<file path="src/rtl/serial_pkg.sv">
// -----------------------------------------------------------------------------
// serial_pkg
// Shared definitions for the serial frame capture slice:
//   - FSM state encodings (HUNT / COLLECT)
//   - default word width and sync pattern
//   - counter-width helper used to size the bit and frame counters
// -----------------------------------------------------------------------------
package serial_pkg;

    localparam logic [0:0] STATE_HUNT    = 1'b0;
    localparam logic [0:0] STATE_COLLECT = 1'b1;

    localparam int         DEFAULT_WIDTH     = 4;
    localparam logic [3:0] DEFAULT_SYNC_WORD = 4'b1010;
    localparam int         DEFAULT_FRAMES    = 3;

    // clog2 clamped to at least one bit so that a counter never
    // collapses to zero width.
    function automatic int cnt_width(input int n);
        return (n <= 2) ? 1 : $clog2(n);
    endfunction

endpackage

</file>
<file path="src/rtl/serial_frame_capture_word_fifo2.sv">
// -----------------------------------------------------------------------------
// word_fifo2
// Two-entry first-in first-out word buffer with registered storage.
// Ports:
//   clk   : rising-edge clock
//   rst   : asynchronous active-low reset (empties the buffer, zeroes data)
//   push  : write din this edge (ignored when full unless a pop also happens)
//   din   : word to write
//   pop   : remove the head entry this edge (ignored when empty)
//   dout  : head entry
//   valid : buffer not empty
//   full  : both entries occupied
// -----------------------------------------------------------------------------
module word_fifo2 #(
    parameter int WIDTH = 4
) (
    input  logic             clk,
    input  logic             rst,
    input  logic             push,
    input  logic [WIDTH-1:0] din,
    input  logic             pop,
    output logic [WIDTH-1:0] dout,
    output logic             valid,
    output logic             full
);

    logic [WIDTH-1:0] r_head;
    logic [WIDTH-1:0] r_tail;
    logic [1:0]       r_count;

    logic w_pop;
    logic w_push;

    assign w_pop  = pop && (r_count != 2'd0);
    // A full buffer can still take a word when the head leaves on the same edge.
    assign w_push = push && ((r_count != 2'd2) || w_pop);

    always_ff @(posedge clk or negedge rst) begin
        if (!rst) begin
            r_head  <= '0;
            r_tail  <= '0;
            r_count <= 2'd0;
        end else begin
            case ({w_push, w_pop})
                2'b10: begin
                    if (r_count == 2'd0) r_head <= din;
                    else                 r_tail <= din;
                    r_count <= r_count + 2'd1;
                end
                2'b01: begin
                    r_head  <= r_tail;
                    r_count <= r_count - 2'd1;
                end
                2'b11: begin
                    // Count unchanged; the new word lands behind whatever remains.
                    if (r_count == 2'd1) begin
                        r_head <= din;
                    end else begin
                        r_head <= r_tail;
                        r_tail <= din;
                    end
                end
                default: ;
            endcase
        end
    end

    assign dout  = r_head;
    assign valid = (r_count != 2'd0);
    assign full  = (r_count == 2'd2);

endmodule

</file>
<file path="src/rtl/serial_frame_capture.sv">
// -----------------------------------------------------------------------------
// serial_frame_capture
// Watches the parallel output of an upstream shift register, hunts for a sync
// pattern, then slices the following bit stream into WIDTH-bit words and
// hands them on through a 2-entry valid/ready buffer.
// Ports:
//   clk          : rising-edge clock shared with the shift register
//   rst          : asynchronous active-low reset
//   en           : stream active; dropping it aborts a capture in progress
//   q_in         : parallel word from the shift register (one new bit per clk)
//   dout         : head word of the output buffer
//   dout_valid   : dout holds a valid word
//   dout_ready   : consumer takes dout this cycle when high with dout_valid
//   locked       : high while collecting data words
//   overflow     : sticky flag, a captured word was dropped on a full buffer
//   overflow_clr : clears overflow (a drop on the same edge wins)
// -----------------------------------------------------------------------------
module serial_frame_capture
    import serial_pkg::*;
#(
    parameter int               WIDTH     = DEFAULT_WIDTH,
    parameter logic [WIDTH-1:0] SYNC_WORD = WIDTH'(DEFAULT_SYNC_WORD),
    parameter int               FRAMES    = DEFAULT_FRAMES,
    parameter bit               INVERT_IN = 1'b0
) (
    input  logic             clk,
    input  logic             rst,
    input  logic             en,
    input  logic [WIDTH-1:0] q_in,
    output logic [WIDTH-1:0] dout,
    output logic             dout_valid,
    input  logic             dout_ready,
    output logic             locked,
    output logic             overflow,
    input  logic             overflow_clr
);

    localparam int BW = cnt_width(WIDTH);
    localparam int FW = cnt_width(FRAMES + 1);

    localparam logic [BW-1:0] LAST_BIT   = BW'(WIDTH - 1);
    localparam logic [FW-1:0] LAST_FRAME = FW'(FRAMES - 1);

    logic [0:0]    r_state;
    logic [BW-1:0] r_bit_cnt;
    logic [FW-1:0] r_frame_cnt;
    logic          r_overflow;

    logic [WIDTH-1:0] w_word;
    logic             w_word_done;
    logic             w_push;
    logic             w_pop;
    logic             w_full;
    logic             w_drop;

    // Optional per-bit inversion of the incoming word.
    generate
        for (genvar gi = 0; gi < WIDTH; gi++) begin : g_cond
            assign w_word[gi] = INVERT_IN ? ~q_in[gi] : q_in[gi];
        end
    endgenerate

    // The word boundary falls every WIDTH edges after the sync edge, so the
    // word currently sitting in the shift register is exactly the new data.
    assign w_word_done = (r_state == STATE_COLLECT) && en && (r_bit_cnt == LAST_BIT);
    assign w_push      = w_word_done;
    assign w_pop       = dout_valid && dout_ready;
    assign w_drop      = w_push && w_full && !w_pop;

    always_ff @(posedge clk or negedge rst) begin
        if (!rst) begin
            r_state     <= STATE_HUNT;
            r_bit_cnt   <= '0;
            r_frame_cnt <= '0;
        end else if (r_state == STATE_HUNT) begin
            if (en && (w_word == SYNC_WORD)) begin
                r_state     <= STATE_COLLECT;
                r_bit_cnt   <= '0;
                r_frame_cnt <= '0;
            end
        end else if (!en) begin
            r_state     <= STATE_HUNT;
            r_bit_cnt   <= '0;
            r_frame_cnt <= '0;
        end else if (w_word_done) begin
            r_bit_cnt <= '0;
            if (r_frame_cnt == LAST_FRAME) begin
                r_state     <= STATE_HUNT;
                r_frame_cnt <= '0;
            end else begin
                r_frame_cnt <= r_frame_cnt + 1'b1;
            end
        end else begin
            r_bit_cnt <= r_bit_cnt + 1'b1;
        end
    end

    always_ff @(posedge clk or negedge rst) begin
        if (!rst) begin
            r_overflow <= 1'b0;
        end else if (w_drop) begin
            r_overflow <= 1'b1;
        end else if (overflow_clr) begin
            r_overflow <= 1'b0;
        end
    end

    word_fifo2 #(
        .WIDTH (WIDTH)
    ) u_fifo (
        .clk   (clk),
        .rst   (rst),
        .push  (w_push),
        .din   (w_word),
        .pop   (w_pop),
        .dout  (dout),
        .valid (dout_valid),
        .full  (w_full)
    );

    assign locked   = (r_state == STATE_COLLECT);
    assign overflow = r_overflow;

endmodule

</file>
<file path="config.mk">
export PLATFORM = asap7
export DESIGN_NAME = serial_frame_capture
export DESIGN_NICKNAME = d
export VERILOG_FILES = /design/src/rtl/serial_pkg.sv /design/src/rtl/serial_frame_capture_word_fifo2.sv /design/src/rtl/serial_frame_capture.sv
export SDC_FILE = /design/constraint.sdc
export NUM_CORES = 1
export LEC_CHECK = 0
export BUFFER_PORTS_ARGS = -buffer_cell BUFx2_ASAP7_75t_R
export CELL_PAD_IN_SITES_DETAIL_PLACEMENT = 0
export CELL_PAD_IN_SITES_GLOBAL_PLACEMENT = 1
export CORE_MARGIN = 1.5
export CORE_UTILIZATION = 45
export CORNER = BC
export CTS_CLUSTER_DIAMETER = 5
export CTS_CLUSTER_SIZE = 14
export DETAILED_ROUTE_END_ITERATION = 7
export PLACE_DENSITY = 0.8
export SLEW_MARGIN = 25
export SYNTH_ARGS = -nofsm -noshare
export SYNTH_HDL_FRONTEND = slang
export SYNTH_SLANG_ARGS = --single-unit
</file>
<file path="constraint.sdc">
# times in ps, capacitances in fF
create_clock -name clk -period 217 [get_ports clk]
set_input_delay 43.4 -clock clk [delete_from_list [all_inputs] [get_ports clk]]
set_output_delay 43.4 -clock clk [all_outputs]
set_load 5 [all_outputs]
</file>
==> impl_metrics.toml, run 1 <==
[status]
run_status = "finished, final reports clean"

[floorplanning]
fp.dieH_um = 8.709
die-area_um2 = 75.85
die_x_um = 8.709
fp-row-count = 20
core-area_um2 = 30.62
num_io_pins = 16
start_util_pct = 47.90

[sta]
worst_slack_ps = 27.80
setup_viol = 0
drv_slew = 0
max_freq_mhz = 5285
layout_min_cycle_time_ps = 189.2
slew_headroom_pct = 81.54
fin_setup_tns_ps = 0
max_slew.worst_pin.slew_ps = 59.08
clock_skew_ps = 2.411
hold_violations = 0
fin_crit_sh_pct = 87.19
rsz0062_at_grt = "no"

[synth]
synth_common_cells = "17 x INVx1, 16 x DFFASRHQNx1, 12 x AO21x1, 12 x NAND2x1, 8 x AND3x1"
yosysMostFrequentCell = "INVx1"
ys_types = 29
synth_area_um2 = 14.67
synthArstFlopShare_pct = 100.0
avgSynthCellArea_um2 = 0.1384
synth_top_area_share_pct = 41.35
synth-seq-cells = 16
synth_warnings = 1
synthCells = 106
synth.area.top_cells = "DFFASRHQNx1 41%, AO21x1 7.2%, NAND2x1 7.2%"
ys_seq_area_share_pct = 41.35
synthFlopType = "DFFASRHQNx1"
yosysTopAreaCell = "DFFASRHQNx1"

[clocking]
cts_root_buffer = "BUFx2"
h-tree-depth = 1
cts_buffers = 3
cts_sinks = 16
cts_tree = "built"
clk_pin_slew_ps = 22
worstSkewPairLatency_ps = 33
ctsResizeCount = 0
postCtsHoldBufs = 0
cts_buffer_depth = 2
cts_setup_buffers = 0

[global_routing]
gr-usage-all-layers_pct = 4.446
grt_pass1_vias = 988
grt_max_degree = 17
gr-total-overflow = 0
grt_pass1_wl_um = 436

[setup_path]
reg2reg_depth = 4
start_kind = "flop"
cp_max_fo = 11
required_ps = 239
worstSetupEndpointType = "flop"
path_class = "flop to flop"
arrival_ps = 211
r2r_slack_ps = 28

[detailed_routing]
route.detailed.drc = 0
ant_nets = 0
first_pass_iters = 2
avgRoutedWirePerCell_um = 1.511
via_per_inst = 5.966
wl_um = 269
drtIter0Drc = 15
vias = 1062

[placement]
dpl.hpwl_um = 216
place_ws_ps = 30.49
dp_cells = 174
gp_congestion = 0.4770
io_buffers = 15

[hold_path]
hold_class = "input port to asynchronous set/reset pin"

[finish]
nets = 148
areaGrowthSynthToFinish_pct = 20.98
diodes = 0
drive_gt1_share_pct = 31.16
finalNonFillerCells = 178

[run]
cap_violations = 0

[pwr]
power_density_nw_per_um2 = 16400
vdd_drop_max_mv = 6.509
p_leak_nw = 9.197
critical path: stages (launching register included):
cell,delay (ps)
DFFASRHQNx1,67
INVx5,14
AND3x1,42
OA211x2,29
OA222x2,24
layer usage:
metal	routed length, um	GRT usage (%)	part of all wire (%)
M4	21	1.598	7.8
M3	129	8.748	48
M7	0	0	0
M5	9	1.948	3.3
M2	108	9.397	40
M6	0	0	0
logic make-up after synthesis:
logic type | share of synthesized area [%]
other | 0.2982
AND/OR/NAND/NOR | 28.13
XOR/XNOR | 1.093
AO/OA/AOI/OAI | 21.37
buffers and inverters | 7.753
flip-flops | 41.35
power breakdown:
group | total [mW] | switching (mW) | internal, mW
Sequential | 0.111 | 0.00954 | 0.101
Clock | 0.0759 | 0.0365 | 0.0394
Combinational | 0.104 | 0.0602 | 0.0443
Total | 0.291 | 0.106 | 0.185
cells in the final DEF, fill, tap and decap left out, types with 2 or more instances in the layout:
cell	instances
OA222x2	2
OR4x2	2
AND3x1	8
OR2x2	3
OR4x1	3
AO21x1	12
OA221x2	2
TIEHIx1	16
AOI21x1	2
NAND2x1	12
DFFASRHQNx1	16
OR5x1	3
BUFx2	18
AND2x2	2
INVx1	17
NOR2x1	2
OR3x4	2
OA211x2	4
AND4x1	2
per-stage QoR:
step	cell area [um2]	utilization, %	power, mW	hold slack, ps
CTS	17.74	57.95	0.2939	13.02
detailed placement	17.35	56.67	0.2186	38.99
finish	17.74	57.95	0.2909	12.55
global route	17.74	57.95	0.3025	11.92
floorplan	15.32	-	0.1912	26.50
global placement	17.35	56.67	0.2179	38.49
sequential cells by signal (all words and copies together), names as in the netlist:
signal and flops:
r_bit_cnt 2, u_fifo.r_count 2, u_fifo.dout 4, u_fifo.r_tail 4
r_frame_cnt 2, overflow 1, locked 1
cell type report:
| cell class | count | area [um2] |
|---|---|---|
| multi-input cells | 68 | 7.421 |
| fillers | 176 | 12.87 |
| tie cells | 16 | 0.6998 |
| well taps | 40 | 1.166 |
| clock buffers | 4 | 0.3937 |
| repair buffers | 15 | 1.094 |
| inverters | 19 | 0.9040 |
| flip-flops and latches | 16 | 6.065 |
final timing paths:
check	from	to
max	locked$_DFF_PN0_	u_fifo.dout[2]$_DFFE_PN0P_
min reg2reg	overflow$_DFFE_PN0P_	overflow$_DFFE_PN0P_
max reg2reg	locked$_DFF_PN0_	u_fifo.dout[2]$_DFFE_PN0P_
min in group clk	overflow_clr	overflow$_DFFE_PN0P_
min	rst	u_fifo.r_tail[2]$_DFFE_PN0P_
max in group asynchronous	rst	u_fifo.r_count[1]$_DFFE_PN0P_
(Power assumes the default switching activity.)
==> inputs of run 2 (changes only) <==
Settings changed: CORE_UTILIZATION 45 to 25, PLACE_DENSITY 0.8 to 0.51, SYNTH_HIERARCHICAL set to 1, SYNTH_MINIMUM_KEEP_SIZE set to 0.
==> impl_metrics.toml, run 2 <==
[status]
run_status = "finished, final reports clean"

[finish]
diodes = 0
fillers = 284
layout_common_cells = "21 x INVx1, 18 x BUFx2, 16 x DFFASRHQNx1, 16 x TIEHIx1, 8 x AO21x1"
nets = 153
drive_gt1_share_pct = 32.87
areaGrowthSynthToFinish_pct = 24.14
final_common_cell = "INVx1"

[clocking]
postCtsHoldBufs = 0
ctsResizeCount = 0
cts_sinks = 16
clk_pin_slew_ps = 21
h-tree-depth = 1
cts_setup_buffers = 0
cts_tree = "built"
worstSkewPairLatency_ps = 32
cts_root_buffer = "BUFx2"
cts_buffer_depth = 2
cts_buffers = 3

[sta]
drv_slew = 0
hold_violations = 0
worst_slack_ps = 26.95
clock_skew_ps = 2.254
max_freq_mhz = 5262
fin_crit_sh_pct = 87.58
layout_min_cycle_time_ps = 190.0
setup_viol = 0
rsz0062_at_grt = "no"
slew_headroom_pct = 82.62
hold_ws_ps = 14.33
fin_setup_tns_ps = 0
max_slew.worst_pin.slew_ps = 55.62

[synth]
ys_seq_area_share_pct = 41.85
synth_xor_area_share_pct = 1.107
avgSynthCellArea_um2 = 0.1318
synth_fa_ha_area_share_pct = 0
synth_top_area_share_pct = 41.85
yosysMostFrequentCell = "INVx1"
synth_common_cells = "21 x INVx1, 16 x DFFASRHQNx1, 8 x AO21x1"
synthSimpleGateAreaFrac_pct = 23.14
synthArstFlopShare_pct = 100.0
yosysTopAreaCell = "DFFASRHQNx1"
synth-seq-cells = 16
synth_comb_area_leader = "simple AND/OR/NAND/NOR gates"
synth-compound-area-share_pct = 21.73
synthCells = 110
synth_warnings = 33
synth.area.top_cells = "DFFASRHQNx1 42%, INVx1 6.3%, AO21x1 4.8%"
synthFlopType = "DFFASRHQNx1"
ys_types = 29
synth_area_um2 = 14.49

[setup_path]
path_buf_inv = 2
critPathSlowestCell = "DFFASRHQNx1"
max_stage_delay_ps = 51
cp_cell_sequence = "NAND2x2, NAND2x1, INVx1, BUFx3, OA21x2, AO32x1, NOR2x1"
required_ps = 237
worstSetupEndpointType = "flop"
critical-path-top-delay-family = "flip-flops"
start_kind = "flop"
arrival_ps = 210
path_class = "flop to flop"
cp_max_fo = 7

[floorplanning]
start_util_pct = 26.30
core-area_um2 = 55.11
die_x_um = 10.61
fp-row-count = 27
fp.dieH_um = 10.61
die-area_um2 = 112.6
num_io_pins = 16

[placement]
place_ws_ps = 31.34
gp_congestion = 0.5009
io_buffers = 15
dpl.hpwl_um = 235.3

[detailed_routing]
wl_um = 296
route.m3.wl_um = 138
wl_m2_um = 129
ant_nets = 0
vias = 1011
via_per_inst = 5.132
m4_length_um = 19
drtIter0Drc = 13
top_layer_used = "M5"
first_pass_iters = 2
route.detailed.drc = 0
avgRoutedWirePerCell_um = 1.503

[run]
cap_violations = 0

[global_routing]
gr-usage-all-layers_pct = 3.416
gr-total-overflow = 0
grt_pass1_wl_um = 473
grt_max_degree = 17
grt_pass1_vias = 980

[pwr]
p_leak_nw = 9.976
power_density_nw_per_um2 = 19010
vdd_drop_max_mv = 3.268

[hold_path]
hold_class = "input port to asynchronous set/reset pin"
[run 2: changes by cell type after synthesis, moves of 3 or more]
cell     previous run  this run
INVx1              17        21
OA21x2              0         5
OR3x1               1         5
NAND2x1            12         3
AO21x1             12         8
NOR2x1              2         6
AOI21x1             2         5
[run 2: cells by family after synthesis]
group           after synthesis
other cells                   2
compound gates               29
buf+inv                      28
xor+xnor                      1
flops                        16
simple gates                 34
[run 2: report_power, final]
part	switching, mW	internal [mW]	leakage, nW
clock	0.0365	0.0394	0.283
sequential	0.0113	0.112	1.87
combinational	0.0797	0.0635	7.83
[run 2: layout make-up]
type,count,area [um2],area share [%]
tie cells,16,0.6998,3.890
multi-input cells,64,6.663,37.03
repair buffers,20,1.531,8.509
clock buffers,4,0.3937,2.188
flip-flops and latches,16,6.065,33.71
well taps,54,1.575,8.752
inverters,23,1.064,5.916
[run 2: routing by layer]
layer | GRT usage [%] | up-vias
M2 | 7.677 | 564
M6 | 0 | 0
M1 | - | 410
M7 | 0 | -
M5 | 1.305 | 0
M4 | 1.623 | 7
M3 | 6.138 | 30
[run 2: path summary, 6_finish.rpt]
| check | from | endpoint | slack [ps] | cells past startpoint |
|---|---|---|---|---|
| max | u_fifo/r_count[1]$_DFFE_PN0P_ | u_fifo/dout[3]$_DFFE_PN0P_ | 27 | 7 |
| min | rst | overflow$_DFFE_PN0P_ | 14 | 1 |
| max reg2reg | u_fifo/r_count[1]$_DFFE_PN0P_ | u_fifo/dout[3]$_DFFE_PN0P_ | 27 | 7 |
| min reg2reg | r_frame_cnt[0]$_DFFE_PN0P_ | r_frame_cnt[1]$_DFFE_PN0P_ | 43 | 1 |
| max in group asynchronous | rst | u_fifo/dout[3]$_DFFE_PN0P_ | 190 | 1 |
| min in group clk | q_in[3] | u_fifo/r_tail[3]$_DFFE_PN0P_ | 24 | 2 |
[run 2: metrics by stage]
step	std cells	power (mW)	util, %	area, um2
4_1_cts	197	0.3460	32.65	17.99
5_1_grt	197	0.3553	32.65	17.99
2_1_floorplan	124	0.2424	-	15.10
3_5_place_dp	193	0.2699	31.93	17.60
6_report	197	0.3421	32.65	17.99
3_3_place_gp	193	0.2687	31.93	17.60
[run 2: worst register-to-register path, stage by stage, from the launching register on]
cell and delay (ps):
DFFASRHQNx1 51, NAND2x2 16, NAND2x1 16, INVx1 19
BUFx3 23, OA21x2 19, AO32x1 26, NOR2x1 8
==> inputs of run 3 (changes only) <==
Settings changed: ABC_AREA set to 1.
==> impl_metrics.toml, run 3 <==
[status]
run_status = "finished, final reports clean"

[placement]
place_ws_ps = 12.99
io_buffers = 15
dp_cells = 231
dpl.hpwl_um = 276.6
gp_congestion = 0.5326

[setup_path]
reg2reg_depth = 7
path_buf_inv = 1
cp.depth = 7
start_kind = "flop"
required_ps = 237
critical-path-top-delay-family = "simple AND/OR/NAND/NOR gates"
arrival_ps = 221
worstSetupEndpointType = "flop"
cpMostUsedCell = "NOR2x2"
critPathSlowestCell = "DFFASRHQNx1"
r2r_slack_ps = 17
path_class = "flop to flop"
cp_cell_sequence = "OR2x2, NOR2x2, INVx1, NOR2x1, NOR2x2, AND2x2, AOI21x1"
max_stage_delay_ps = 55
cp_max_fo = 6

[floorplanning]
start_util_pct = 25.91
num_io_pins = 16
die-area_um2 = 129.6
fp.dieH_um = 11.38
core-area_um2 = 67.80
die_x_um = 11.38
fp-row-count = 30

[finish]
final_common_cell = "NAND2x1"
diodes = 0
areaGrowthSynthToFinish_pct = 21.82
drive_gt1_share_pct = 27.43
finalNonFillerCells = 235
nets = 185
layout_common_cells = "24 x NAND2x1, 18 x BUFx2, 17 x INVx1"

[global_routing]
grt_pass1_vias = 1240
grt_pass1_wl_um = 570
grt_busiest_layer = "M3"
use_m2_pct = 7.167
gr-total-overflow = 0
grt_max_degree = 17
use_m4_pct = 1.143
grtUsagem3_pct = 7.348
gr-usage-all-layers_pct = 3.499

[clocking]
cts_tree = "built"
cts_sinks = 16
cts_setup_buffers = 0
postCtsHoldBufs = 0
ctsResizeCount = 0
cts_buffer_depth = 2
cts_root_buffer = "BUFx2"
cts_buffers = 3
h-tree-depth = 1
clk_pin_slew_ps = 23
worstSkewPairLatency_ps = 33

[synth]
yosysTopAreaCell = "DFFASRHQNx1"
synthArstFlopShare_pct = 100.0
ys_types = 23
avgSynthCellArea_um2 = 0.1246
synth_area_um2 = 17.57
synth_top_area_share_pct = 34.52
synthFlopType = "DFFASRHQNx1"
synthCells = 141
ys_seq_area_share_pct = 34.52
synth_common_cells = "24 x NAND2x1, 17 x INVx1, 16 x DFFASRHQNx1"
synth.area.top_cells = "DFFASRHQNx1 35%, NAND2x1 12%, AOI21x1 10%"
yosysMostFrequentCell = "NAND2x1"
synth_warnings = 33
synth-seq-cells = 16

[detailed_routing]
route.detailed.drc = 0
avgRoutedWirePerCell_um = 1.447
via_per_inst = 5.209
ant_nets = 0
vias = 1224
wl_um = 340
first_pass_iters = 2
drtIter0Drc = 3

[pwr]
power.total_mw = 0.5287
vdd_drop_max_mv = 3.695
power_density_nw_per_um2 = 24700
p_leak_nw = 10.87

[sta]
drv_slew = 0
setup_viol = 0
layout_min_cycle_time_ps = 200.5
fin_setup_tns_ps = 0
fin_crit_sh_pct = 92.39
rsz0062_at_grt = "no"
max_slew.worst_pin.slew_ps = 57.24
hold_violations = 0
max_freq_mhz = 4988
worst_slack_ps = 16.52
slew_headroom_pct = 82.11
clock_skew_ps = 2.648

[hold_path]
hold_class = "input port to flop"
min_path_cells = 2

[run]
cap_violations = 0
run 3: layer usage:
layer | share of wire (%) | routed length, um
M7 | 0 | 0
M4 | 6.5 | 22
M3 | 51 | 172
M6 | 0 | 0
M5 | 3.8 | 13
M2 | 39 | 132
run 3: cells by family after synthesis:
| family | count (synthesis) | share of synthesized area, % |
|---|---|---|
| compound gates | 33 | 21.08 |
| buf+inv | 28 | 9.295 |
| flops | 16 | 34.52 |
| simple gates | 62 | 34.61 |
| other cells | 2 | 0.4979 |
run 3: area by class of cell:
class                      count  area (um2)
sequential                    16       6.065
multi-input combinational     95       9.783
tap                           60       1.750
clock buffer                   4      0.3937
inverter                      25       1.268
timing repair buffer          19       1.443
fill                         363       46.39
tie                           16      0.6998
run 3: path summary, 6_finish.rpt:
check / end / startpoint
max: u_fifo/dout[2]$_DFFE_PN0P_ / r_bit_cnt[0]$_DFFE_PN0P_
min: overflow$_DFFE_PN0P_ / overflow_clr
max reg2reg: u_fifo/dout[2]$_DFFE_PN0P_ / r_bit_cnt[0]$_DFFE_PN0P_
min reg2reg: overflow$_DFFE_PN0P_ / overflow$_DFFE_PN0P_
max in group asynchronous: r_frame_cnt[0]$_DFFE_PN0P_ / rst
min in group asynchronous: u_fifo/r_count[0]$_DFFE_PN0P_ / rst
run 3: metrics by stage:
step | instance area (um2) | util, % | hold WS (ps)
global route | 21.40 | 31.57 | 10.38
floorplan | 18.18 | - | 26.50
detailed placement | 21.01 | 30.99 | 38.67
CTS | 21.40 | 31.57 | 11.61
finish | 21.40 | 31.57 | 12.96
global placement | 21.01 | 30.99 | 38.52
run 3: where the power goes:
part           total [mW]  internal [mW]  leakage (nW)  switching [mW]
logic               0.295          0.104          8.85           0.191
registers           0.156          0.130          1.73          0.0256
clock network      0.0784         0.0394         0.283          0.0390
total               0.529          0.273          10.9           0.255
run 3: worst reg2reg max path: stages, from the launching register on:
cell and delay, ps:
DFFASRHQNx1 55, OR2x2 30, NOR2x2 17, INVx1 17, NOR2x1 21, NOR2x2 18
AND2x2 21, AOI21x1 8
